`src/rtl/s5s_dpr_pkg.sv`:
```
// Shared types for the s5s DPR responder: command encoding, FSM states and
// the latency-counter width helper.
package s5s_dpr_pkg;

    typedef enum logic [1:0] {
        NOP = 2'b00,
        INC = 2'b01,
        DEC = 2'b10,
        CLR = 2'b11
    } t_dpr_cmd;

    typedef enum logic {
        IDLE = 1'b0,
        BUSY = 1'b1
    } t_dpr_rsp_state;

    // A LATENCY of 1 still needs a 1-bit counter so the port widths stay legal.
    function automatic int lat_cnt_w(input int lat);
        return (lat > 1) ? $clog2(lat) : 1;
    endfunction

endpackage

```
`src/rtl/s5s_dpr_lat_cnt.sv`:
```
// Loadable down-counter that saturates at zero; hold freezes it, load wins over hold.
// Zero flag is decoded from the count register only.
module s5s_dpr_lat_cnt #(
    parameter int W = 1
) (
    input  logic         clk,
    input  logic         rst,
    input  logic         load_i,
    input  logic [W-1:0] load_val_i,
    input  logic         hold_i,
    output logic         zero_o
);

    logic [W-1:0] cnt_q;
    logic [W-1:0] cnt_d;

    always_comb begin
        cnt_d = cnt_q;
        if (load_i) begin
            cnt_d = load_val_i;
        end else if (!hold_i && (cnt_q != '0)) begin
            cnt_d = cnt_q - W'(1);
        end
    end

    always_ff @(posedge clk) begin
        if (rst) begin
            cnt_q <= '0;
        end else begin
            cnt_q <= cnt_d;
        end
    end

    assign zero_o = (cnt_q == '0);

endmodule

```
`src/rtl/s5s_dpr_rsp.sv`:
```
// DPR responder: one req/cmd accepted in IDLE, rdy pulses LATENCY(+stall) cycles later,
// command executes on the edge closing the rdy cycle; BUSY-time req/cmd changes set sticky err.
module s5s_dpr_rsp
    import s5s_dpr_pkg::*;
#(
    parameter int DATA_W  = 8,
    parameter int LATENCY = 2
) (
    input  logic              clk,
    input  logic              rst,
    input  logic              req,
    input  logic [1:0]        cmd,
    input  logic              stall,
    output logic              rdy,
    output logic [DATA_W-1:0] value,
    output logic              wrap,
    output logic              err
);

    localparam int CNT_W = lat_cnt_w(LATENCY);
    localparam logic [CNT_W-1:0] LOAD_VAL = CNT_W'(LATENCY - 1);

    if (LATENCY < 1) begin : g_bad_latency
        $error("s5s_dpr_rsp: LATENCY must be >= 1");
    end

    t_dpr_rsp_state    state_q;
    t_dpr_cmd          cmd_q;
    logic [DATA_W-1:0] value_q;
    logic              wrap_q;
    logic              err_q;

    logic              cnt_zero;
    logic              busy;
    logic              cnt_load;
    logic [DATA_W-1:0] value_d;
    logic              wrap_d;

    assign busy     = (state_q == BUSY);
    assign cnt_load = (state_q == IDLE) && req;

    s5s_dpr_lat_cnt #(
        .W (CNT_W)
    ) u_lat_cnt (
        .clk        (clk),
        .rst        (rst),
        .load_i     (cnt_load),
        .load_val_i (LOAD_VAL),
        .hold_i     (stall),
        .zero_o     (cnt_zero)
    );

    // Result of executing the captured command; only committed on the rdy cycle.
    always_comb begin
        value_d = value_q;
        wrap_d  = wrap_q;
        unique case (cmd_q)
            NOP: ;
            INC: begin
                value_d = value_q + DATA_W'(1);
                if (value_q == '1) wrap_d = 1'b1;
            end
            DEC: begin
                value_d = value_q - DATA_W'(1);
                if (value_q == '0) wrap_d = 1'b1;
            end
            CLR: begin
                value_d = '0;
                wrap_d  = 1'b0;
            end
        endcase
    end

    always_ff @(posedge clk) begin
        if (rst) begin
            state_q <= IDLE;
            cmd_q   <= NOP;
            value_q <= '0;
            wrap_q  <= 1'b0;
            err_q   <= 1'b0;
        end else begin
            if (busy && (req || (cmd != cmd_q))) begin
                err_q <= 1'b1;
            end
            unique case (state_q)
                IDLE: begin
                    if (req) begin
                        cmd_q   <= t_dpr_cmd'(cmd);
                        state_q <= BUSY;
                    end
                end
                BUSY: begin
                    if (cnt_zero) begin
                        value_q <= value_d;
                        wrap_q  <= wrap_d;
                        state_q <= IDLE;
                    end
                end
            endcase
        end
    end

    assign rdy   = busy && cnt_zero;
    assign value = value_q;
    assign wrap  = wrap_q;
    assign err   = err_q;

endmodule

```
`config.mk`:
```
export PLATFORM = asap7
export DESIGN_NAME = s5s_dpr_rsp
export DESIGN_NICKNAME = d
export VERILOG_FILES = /design/src/rtl/s5s_dpr_pkg.sv /design/src/rtl/s5s_dpr_lat_cnt.sv /design/src/rtl/s5s_dpr_rsp.sv
export SDC_FILE = /design/constraint.sdc
export NUM_CORES = 1
export LEC_CHECK = 0
export ABC_CLOCK_PERIOD_IN_PS = 580
export BUFFER_PORTS_ARGS = -buffer_cell BUFx2_ASAP7_75t_R
export CAP_MARGIN = 20
export CORE_MARGIN = 2
export CORE_UTILIZATION = 25
export CORNER = WC
export CTS_CLUSTER_DIAMETER = 15
export DETAILED_ROUTE_END_ITERATION = 10
export MAX_ROUTING_LAYER = M5
export SYNTH_ARGS = -nofsm -noshare
export SYNTH_HDL_FRONTEND = slang
export SYNTH_SLANG_ARGS = --single-unit
```
`constraint.sdc`:
```
# times in ps, capacitances in fF
create_clock -name clk -period 580 [get_ports clk]
set_input_delay 29 -clock clk [delete_from_list [all_inputs] [get_ports clk]]
set_output_delay 29 -clock clk [all_outputs]
set_load 0.5 [all_outputs]
```
==> flow_metrics.env, run 1 <==
export IMPL_syn_area_um2=14.3
export IMPL_vias_per_cell=5.84
export IMPL_fin_util_pct=30.1
export IMPL_ir_worst_vdd_uv=451
export IMPL_slew_viol_final=0
export IMPL_die_width_um=11.6
export IMPL_grt_pass1_vias=1000
export IMPL_layout_cells_most_common="BUFx2"
export IMPL_drive_gt1_share_pct=39.1
export IMPL_synth_xor_area_share_pct=4.59
export IMPL_gp_congestion=0.557
export IMPL_synthSimpleGateAreaFrac_pct=27.3
export IMPL_ys_types=30
export IMPL_num_vias=1092
export IMPL_yosysTopAreaCell="DFFHQNx1"
export IMPL_slowest_delay_ps=136
export IMPL_initialDrtViolationCount=8
export IMPL_power_density_nw_per_um2=2920
export IMPL_clockBufferDepth=2
export IMPL_max_freq_ghz=2.18
export IMPL_wire_per_inst_um=1.53
export IMPL_clk_pin_slew_ps=39
export IMPL_grt_pass1_wl_um=469
export IMPL_setup_viol=0
export IMPL_synth_flop_cell="DFFHQNx1"
export IMPL_async_flop_share_pct=0
export IMPL_fin_total_pwr_w=0.0000482
export IMPL_row_count=27
export IMPL_synth_compound_area_share_pct=24.8
export IMPL_cp_slowest_cell="DFFHQNx1"
export IMPL_n_antenna_cell=0
export IMPL_tns_ps=0
export IMPL_cp_cell_sequence="AND2x2 -> FAx1 -> BUFx2 -> NOR2x1 -> AO21x1 -> OA211x2 -> AOI211x1"
export IMPL_fin_worst_skew_ps=4.18
export IMPL_drc=0
export IMPL_syn_inst=121
export IMPL_clk_latency_ps=63
export IMPL_required_ps=621
export IMPL_synthesis_nets=128
export IMPL_fin_hold_ws_ps=14.1
export IMPL_period_minus_slack_ps=458
export IMPL_rsz0062_at_grt="no"
export IMPL_synth_comb_area_leader="simple AND/OR/NAND/NOR gates"
export IMPL_maxCapViolations=0
export IMPL_worstMarginPinSlew_ps=141
export IMPL_track_usage_pct=3.47
export IMPL_r2r_slack_ps=122
export IMPL_postLayoutCellArea_um2=16.5
export IMPL_wirelength_um=287
export IMPL_synth_fa_ha_area_share_pct=1.43
export IMPL_cp_arrival_ps=499
export IMPL_yosysWarningCount=1
export IMPL_cts_resized_gates=0
export IMPL_hold_violations=0
export IMPL_end_kind="register"
export IMPL_relSlewSlack_pct=55.9
export IMPL_fin_nets=142
export IMPL_path_max_fanout=12
export IMPL_synth_area_leaders="DFFHQNx1 (29%), OA211x2 (5.7%), NOR2x1 (5.5%)"
export IMPL_yosysSeqAreaShare_pct=28.5
export IMPL_path_class="register to register"
export IMPL_dr_pass1_iters=4
export IMPL_cts_tree="built"
export IMPL_syn_avg_cell_area_um2=0.118
export IMPL_core_area_um2=54.7
export IMPL_startpoint_type="register"
export IMPL_postSynthRegisterBits=14
export IMPL_area_growth_pct=15.3
export IMPL_ios=17
export IMPL_synth_top_area_share_pct=28.5
export IMPL_dieArea_um2=134
export IMPL_port_buffers=16
export IMPL_overflow=0
export IMPL_grt_max_degree=13
export IMPL_cts_buffers_inserted=3
export IMPL_cts_max_level=1
export IMPL_cts_root_buf="BUFx2"
export IMPL_status="finished, final reports clean"
export IMPL_die_y_um=11.6
export IMPL_final_cell_mix="BUFx2 (24), INVx1 (15), DFFHQNx1 (14), NOR2x1 (9), NAND2x1 (8)"
export IMPL_fin_crit_sh_pct=79.0
export IMPL_start_util_pct=26.1
export IMPL_cts_sinks=14
export IMPL_p_leak_nw=199
export IMPL_place_area_um2=16.1
export IMPL_hpwl_um=231
export IMPL_ant_nets=0
export IMPL_holdCritPathClass="input port to register"
area by class of cell:
type	instances	area, um^2
Clock buffer	3	0.219
Fill cell	269	38.2
Inverter	17	0.773
Multi-Input combinational cell	78	8.31
Sequential cell	14	4.08
Tap cell	54	1.57
Timing Repair Buffer	21	1.53
metal layers:
metal  vias up  track usage [%]  wire length, um
M2         574             6.37              121
M6           0                -                0
M7           -                -                0
M1         434                -                -
M3          72             4.62              124
M5           0            0.728                6
M4          12             1.33               35
path summary, 6_finish.rpt:
| check | from | endpoint | cells after the start |
|---|---|---|---|
| setup / recovery | cmd_q[0] | value[4] | 7 |
| setup reg to reg | cmd_q[0] | value[4] | 7 |
| hold / removal | cmd[0] | cmd_q[0] | 2 |
| hold reg to reg | u_lat_cnt.cnt_q | busy | 2 |
where the power goes:
group	leakage [nW]	switching (W)	internal, W
Clock	2.83	0.00000716	0.00000417
Sequential	36.9	0.00000135	0.0000237
Combinational	159	0.00000547	0.00000618
Total	199	0.0000140	0.0000340
kinds of logic after synthesis:
family / after synthesis
AOI/OAI and AO/OA: 30
xor gates and xnor gates: 4
adders and majority gates: 1
buffers and inverters: 29
DFF: 14
and+or+nand+nor: 43
per-stage QoR:
| step | setup slack [ps] | instances |
|---|---|---|
| 5_1_grt | 102 | 187 |
| 2_1_floorplan | 123 | 121 |
| 4_1_cts | 121 | 187 |
| 6_report | 122 | 187 |
| 3_3_place_gp | 136 | 181 |
| 3_5_place_dp | 129 | 181 |
synth_stat cells, types with 2 or more instances:
cell,count
AND4x1,2
DFFHQNx1,14
AND2x2,7
OAI21x1,2
AOI211x1,3
BUFx6f,3
AO21x1,5
OA211x2,7
BUFx3,3
INVx2,2
INVx1,15
AOI21x1,2
AO32x1,4
AND5x1,2
BUFx2,6
AND3x1,5
XNOR2x2,2
OA21x2,4
OR4x1,2
NOR2x1,9
NAND2x1,8
OR2x2,3
OR3x1,4
registers in the layout, indices dropped and copies added (netlist names):
name	count
cmd_q	2
u_lat_cnt.cnt_q	1
value	8
busy	1
err	1
wrap	1
repair_timing:
action,in CTS,in global routing
setup buffers,0,0
hold endpoints to repair,5,0
hold buffers,3,0
setup endpoints to repair,0,0
critical path: cells and delay by family, from the launching register on:
| kind | cells | cell delay, ps |
|---|---|---|
| AO/OA/AOI/OAI | 3 | 115 |
| AND/OR/NAND/NOR | 2 | 86 |
| buffers and inverters | 1 | 58 |
| flip-flops | 1 | 136 |
| adder cells (fa/ha/maj) | 1 | 40 |
Note: power is estimated with default switching activity, not from simulation.
==> run 2: changes to the inputs <==
- ABC_AREA: unset -> 1
- ABC_CLOCK_PERIOD_IN_PS: 580 -> 440
- clock period: 580 -> 440 ps (I/O delays scaled with it)
==> flow_metrics.env, run 2 <==
export IMPL_final_cell_mix="BUFx2 (24), INVx1 (20), NAND2x1 (20), DFFHQNx1 (14), AOI21x1 (12)"
export IMPL_async_flop_share_pct=0
export IMPL_grt_pass1_wl_um=529
export IMPL_r2r_end="value[5]"
export IMPL_n_fill_cell=303
export IMPL_n_antenna_cell=0
export IMPL_ios=17
export IMPL_startpoint_type="register"
export IMPL_clockBufferDepth=2
export IMPL_cts_max_level=1
export IMPL_place_area_um2=19.0
export IMPL_row_count=29
export IMPL_ant_nets=0
export IMPL_cts_root_buf="BUFx2"
export IMPL_overflow=0
export IMPL_clk_pin_slew_ps=40
export IMPL_status="finished, final reports clean"
export IMPL_synth_flop_cell="DFFHQNx1"
export IMPL_wl_m2_um=137
export IMPL_fin_crit_sh_pct=95.1
export IMPL_holdCritPathClass="input port to register"
export IMPL_cts_tree="built"
export IMPL_cts_sinks=14
export IMPL_wire_per_inst_um=1.47
export IMPL_postLayoutCellArea_um2=19.4
export IMPL_required_ps=481
export IMPL_syn_inst=139
export IMPL_wl_m4_um=31
export IMPL_drive_gt1_share_pct=32.9
export IMPL_fin_worst_skew_ps=5.41
export IMPL_power_density_nw_per_um2=3610
export IMPL_die_width_um=12.2
export IMPL_start_util_pct=26.3
export IMPL_layout_cells_most_common="BUFx2"
export IMPL_p_seq_share_pct=47.8
export IMPL_cp_arrival_ps=460
export IMPL_path_max_fanout=9
export IMPL_min_to="value[5]"
export IMPL_grt_pass1_vias=1098
export IMPL_syn_area_um2=16.7
export IMPL_ys_types=27
export IMPL_drc=0
export IMPL_intPower_w=0.0000467
export IMPL_grt_max_degree=10
export IMPL_initialDrtViolationCount=13
export IMPL_yosysTopAreaCell="DFFHQNx1"
export IMPL_synth_area_leaders="DFFHQNx1 (24%), NAND2x1 (10%), AOI21x1 (8.4%)"
export IMPL_track_usage_pct=3.61
export IMPL_end_kind="register"
export IMPL_dieArea_um2=148
export IMPL_p_leak_nw=240
export IMPL_ir_worst_vdd_uv=764
export IMPL_sw_frac_of_total_pct=33.0
export IMPL_fin_hold_ws_ps=2.17
export IMPL_synthesis_nets=146
export IMPL_min_from="rst"
export IMPL_postSynthRegisterBits=14
export IMPL_clk_latency_ps=62
export IMPL_dr_wl_m3_um=142
export IMPL_net_switching_power_w=0.0000231
export IMPL_rsz0062_at_grt="no"
export IMPL_yosysWarningCount=1
export IMPL_fin_total_pwr_w=0.0000701
export IMPL_die_y_um=12.2
export IMPL_relSlewSlack_pct=67.9
export IMPL_maxCapViolations=0
export IMPL_worstHoldPathCells=2
export IMPL_path_class="register to register"
export IMPL_r2r_slack_ps=21
export IMPL_worstMarginPinSlew_ps=103
export IMPL_syn_avg_cell_area_um2=0.120
export IMPL_setup_viol=0
export IMPL_clockPowerShare_pct=20.8
export IMPL_cts_buffers_inserted=3
export IMPL_core_area_um2=63.4
export IMPL_share_comb_of_total_power_pct=31.4
export IMPL_dr_pass1_iters=2
export IMPL_num_vias=1115
export IMPL_r2r_cells=8
export IMPL_gp_congestion=0.615
export IMPL_largest_reg_flops=8
export IMPL_area_growth_pct=16.2
export IMPL_vias_per_cell=5.16
export IMPL_tns_ps=0
export IMPL_hpwl_um=272
export IMPL_max_freq_ghz=2.39
export IMPL_r2r_start="cmd_q[1]"
export IMPL_port_buffers=16
export IMPL_synthTopCellsByCount="INVx1 (20), NAND2x1 (20), DFFHQNx1 (14)"
export IMPL_period_minus_slack_ps=419
export IMPL_slew_viol_final=0
export IMPL_synth_top_area_share_pct=24.5
export IMPL_fin_nets=167
export IMPL_yosysSeqAreaShare_pct=24.5
export IMPL_wirelength_um=318
export IMPL_hold_violations=0
-- run 2: changes by cell type after synthesis, moves of 4 or more --
cell,before,now
NAND2x1,8,20
AOI21x1,2,12
OR3x1,4,0
NAND3x1,0,7
AND3x1,5,1
INVx1,15,20
OAI21x1,2,9
XOR2x2,1,5
AO32x1,4,0
OA211x2,7,3
-- run 2: power by group through the flow --
| stage | clock network [W] | logic (W) | registers [W] |
|---|---|---|---|
| after floorplan | 0 | 0.0000206 | 0.0000341 |
| after global placement | 0 | 0.0000220 | 0.0000347 |
| after detailed placement | 0 | 0.0000221 | 0.0000347 |
| after CTS | 0.0000151 | 0.0000223 | 0.0000335 |
| after global routing | 0.0000161 | 0.0000234 | 0.0000336 |
| final | 0.0000146 | 0.0000220 | 0.0000335 |
-- run 2: cell type report --
cell class                      count  area (um^2)  share of cell area, %
Multi-Input combinational cell     94         10.5                   54.2
Sequential cell                    14         4.08                   21.0
Tap cell                           58         1.69                   8.72
Timing Repair Buffer               22         1.62                   8.34
Inverter                           25         1.28                   6.61
Clock buffer                        3        0.219                   1.13
-- run 2: worst max-delay path by stage --
stage,start,end,slack [ps],cells after the start
2_1_floorplan,cmd_q[0],value[4],51,10
3_3_place_gp,cmd_q[1],value[5],28,8
3_5_place_dp,cmd_q[1],value[5],25,8
4_1_cts,cmd_q[1],value[5],19,8
5_1_grt,cmd_q[1],value[5],0.2,8
6_report,cmd_q[1],value[5],21,8
-- run 2: logic make-up (layout without fill, tap and decap cells) --
family,Yosys count,count (layout),synth area share (%)
AND/OR/NAND/NOR,50,50,30.8
XOR/XNOR,8,8,7.86
adder cells (fa/ha/maj),1,1,1.22
AO/OA/AOI/OAI,35,35,23.1
flip-flops,14,14,24.5
buffers and inverters,31,50,12.6
-- run 2: per-layer routing --
layer | share of wire (%) | global-route usage, % | up-vias
M4 | 9.7 | 1.83 | 8
M3 | 45 | 5.01 | 40
M7 | 0 | - | -
M1 | - | - | 471
M5 | 1.6 | 0.518 | 0
M6 | 0 | - | 0
M2 | 43 | 6.20 | 596
-- run 2: through the flow --
stage | std cells | setup slack (ps) | util (%)
5_1_grt | 216 | 0.152 | 30.6
3_5_place_dp | 211 | 24.5 | 30.0
3_3_place_gp | 211 | 27.5 | 30.0
6_report | 216 | 21.4 | 30.6
4_1_cts | 215 | 19.0 | 30.5
2_1_floorplan | 139 | 51.3 | -
-- run 2: worst max-delay path, cell delays in order (launching register included) --
cell and delay (ps):
DFFHQNx1 122, INVx8 27, NAND2x2 46, XOR2x1 53, NOR2x1 36, AO21x1 49
AOI21x1 24, OAI21x1 20, AOI21x1 18
-- run 2: what timing repair did --
action,CTS,global route
hold buffers,1,0
endpoints found under the hold margin,1,0
gates resized for setup,0,0
setup endpoints to repair,0,1
setup buffers,0,1
==> run 3: changes to the inputs <==
- PLACE_DENSITY: unset -> 0.48
==> flow_metrics.env, run 3 (synthesis results as in run 2) <==
export IMPL_status="finished, final reports clean"
export IMPL_final_cells=221
export IMPL_fin_hold_ws_ps=4.82
export IMPL_holdCritPathClass="input port to register"
export IMPL_tns_ps=0
export IMPL_r2r_slack_ps=29
export IMPL_clockBufferDepth=2
export IMPL_cp_top_family="simple AND/OR/NAND/NOR gates"
export IMPL_cp_arrival_ps=458
export IMPL_track_usage_pct=3.69
export IMPL_cts_sinks=14
export IMPL_wirelength_um=321
export IMPL_postLayoutCellArea_um2=19.9
export IMPL_ant_nets=0
export IMPL_ios=17
export IMPL_core_area_um2=63.4
export IMPL_wire_per_inst_um=1.45
export IMPL_num_vias=1143
export IMPL_fin_worst_skew_ps=4.92
export IMPL_fin_util_pct=31.3
export IMPL_cp_slowest_cell="DFFHQNx1"
export IMPL_multiInputGateArea_um2=10.5
export IMPL_p_leak_nw=248
export IMPL_required_ps=487
export IMPL_period_minus_slack_ps=411
export IMPL_cts_max_level=1
export IMPL_initialDrtViolationCount=30
export IMPL_gp_congestion=0.580
export IMPL_relSlewSlack_pct=70.4
export IMPL_worstMarginPinSlew_ps=94.8
export IMPL_place_area_um2=19.2
export IMPL_r2r_start="cmd_q[1]"
export IMPL_rsz0062_at_grt="no"
export IMPL_end_kind="register"
export IMPL_grt_pass1_vias=1154
export IMPL_grt_max_degree=10
export IMPL_vias_per_cell=5.17
export IMPL_largest_reg_flops=8
export IMPL_area_growth_pct=19.0
export IMPL_port_buffers=16
export IMPL_hold_violations=0
export IMPL_n_antenna_cell=0
export IMPL_r2r_cells=10
export IMPL_cts_resized_gates=0
export IMPL_worst_path_buf_inv=4
export IMPL_start_util_pct=26.3
export IMPL_clk_latency_ps=65
export IMPL_dieArea_um2=148
export IMPL_die_width_um=12.2
export IMPL_row_count=29
export IMPL_slowest_delay_ps=92
export IMPL_dp_cells=213
export IMPL_die_y_um=12.2
export IMPL_grt_pass1_wl_um=552
export IMPL_path_max_fanout=5
export IMPL_setup_viol=0
export IMPL_fin_crit_sh_pct=93.4
export IMPL_r2r_end="value[2]"
export IMPL_cts_root_buf="BUFx2"
export IMPL_cp_cell_sequence="BUFx2 -> BUFx2 -> AND2x2 -> NOR2x2 -> INVx2 -> NOR2x2 -> INVx4 -> NOR2x1 -> AO21x1 -> AND2x2"
export IMPL_maxCapViolations=0
export IMPL_startpoint_type="register"
export IMPL_power_density_nw_per_um2=3790
export IMPL_drive_gt1_share_pct=35.0
export IMPL_fin_nets=171
export IMPL_max_freq_ghz=2.43
export IMPL_path_class="register to register"
export IMPL_clk_pin_slew_ps=42
export IMPL_n_fill_cell=311
export IMPL_dr_pass1_iters=2
export IMPL_cts_buffers_inserted=3
export IMPL_crit_start="cmd_q[1]"
export IMPL_drc=0
export IMPL_hpwl_um=273
export IMPL_seqCellArea_um2=4.08
export IMPL_overflow=0
export IMPL_cts_tree="built"
export IMPL_cp_depth=10
export IMPL_layout_cells_most_common="BUFx2"
export IMPL_crit_end="value[2]"
export IMPL_ir_worst_vdd_uv=868
export IMPL_slew_viol_final=0
export IMPL_final_cell_mix="BUFx2 (28), INVx1 (20), NAND2x1 (20), DFFHQNx1 (14), AOI21x1 (12)"
run 3: what timing repair did:
item,CTS,global route
setup buffers,0,1
endpoints found under the setup margin,0,1
hold endpoints to repair,3,0
hold buffers,3,0
run 3: through the flow:
step	total power [W]	setup slack, ps
2_1_floorplan	0.0000547	51.3
3_3_place_gp	0.0000573	19.4
3_5_place_dp	0.0000573	22.9
4_1_cts	0.0000758	13.9
5_1_grt	0.0000783	7.47
6_report	0.0000754	29.0
run 3: worst min path at each step:
stage / from / to / slack, ps / cells after the start
detailed placement: stall / u_lat_cnt.cnt_q / 65 / 3
CTS: cmd[1] / cmd_q[1] / 3 / 2
global placement: stall / u_lat_cnt.cnt_q / 64 / 3
floorplan: stall / u_lat_cnt.cnt_q / 35 / 2
finish: cmd[1] / cmd_q[1] / 5 / 2
global route: cmd[1] / cmd_q[1] / 0.8 / 2
run 3: metal layers:
layer / part of all wire (%) / track usage [%] / wire, um
M7: 0 / - / 0
M6: 0 / - / 0
M5: 1.2 / 0.327 / 4
M4: 11 / 1.70 / 35
M3: 45 / 5.13 / 143
M2: 43 / 6.69 / 139
run 3: power by group:
group | switching (W) | leakage (nW) | internal (W) | total (W)
clock network | 0.0000103 | 4.71 | 0.00000867 | 0.0000190
registers | 0.00000149 | 37.0 | 0.0000316 | 0.0000331
logic | 0.0000127 | 206 | 0.0000103 | 0.0000233
run 3: final cells by class:
class	instances	share of cell area, %
Multi-Input combinational cell	94	52.9
Sequential cell	14	20.5
Timing Repair Buffer	26	9.90
Tap cell	58	8.51
Inverter	25	6.46
Clock buffer	4	1.69
run 3: worst register-to-register path, stage by stage (launching register included):
cell      delay (ps)
DFFHQNx1          92
BUFx2             41
BUFx2             39
AND2x2            40
NOR2x2            26
INVx2             21
NOR2x2            34
INVx4             28
NOR2x1            20
AO21x1            24
AND2x2            29
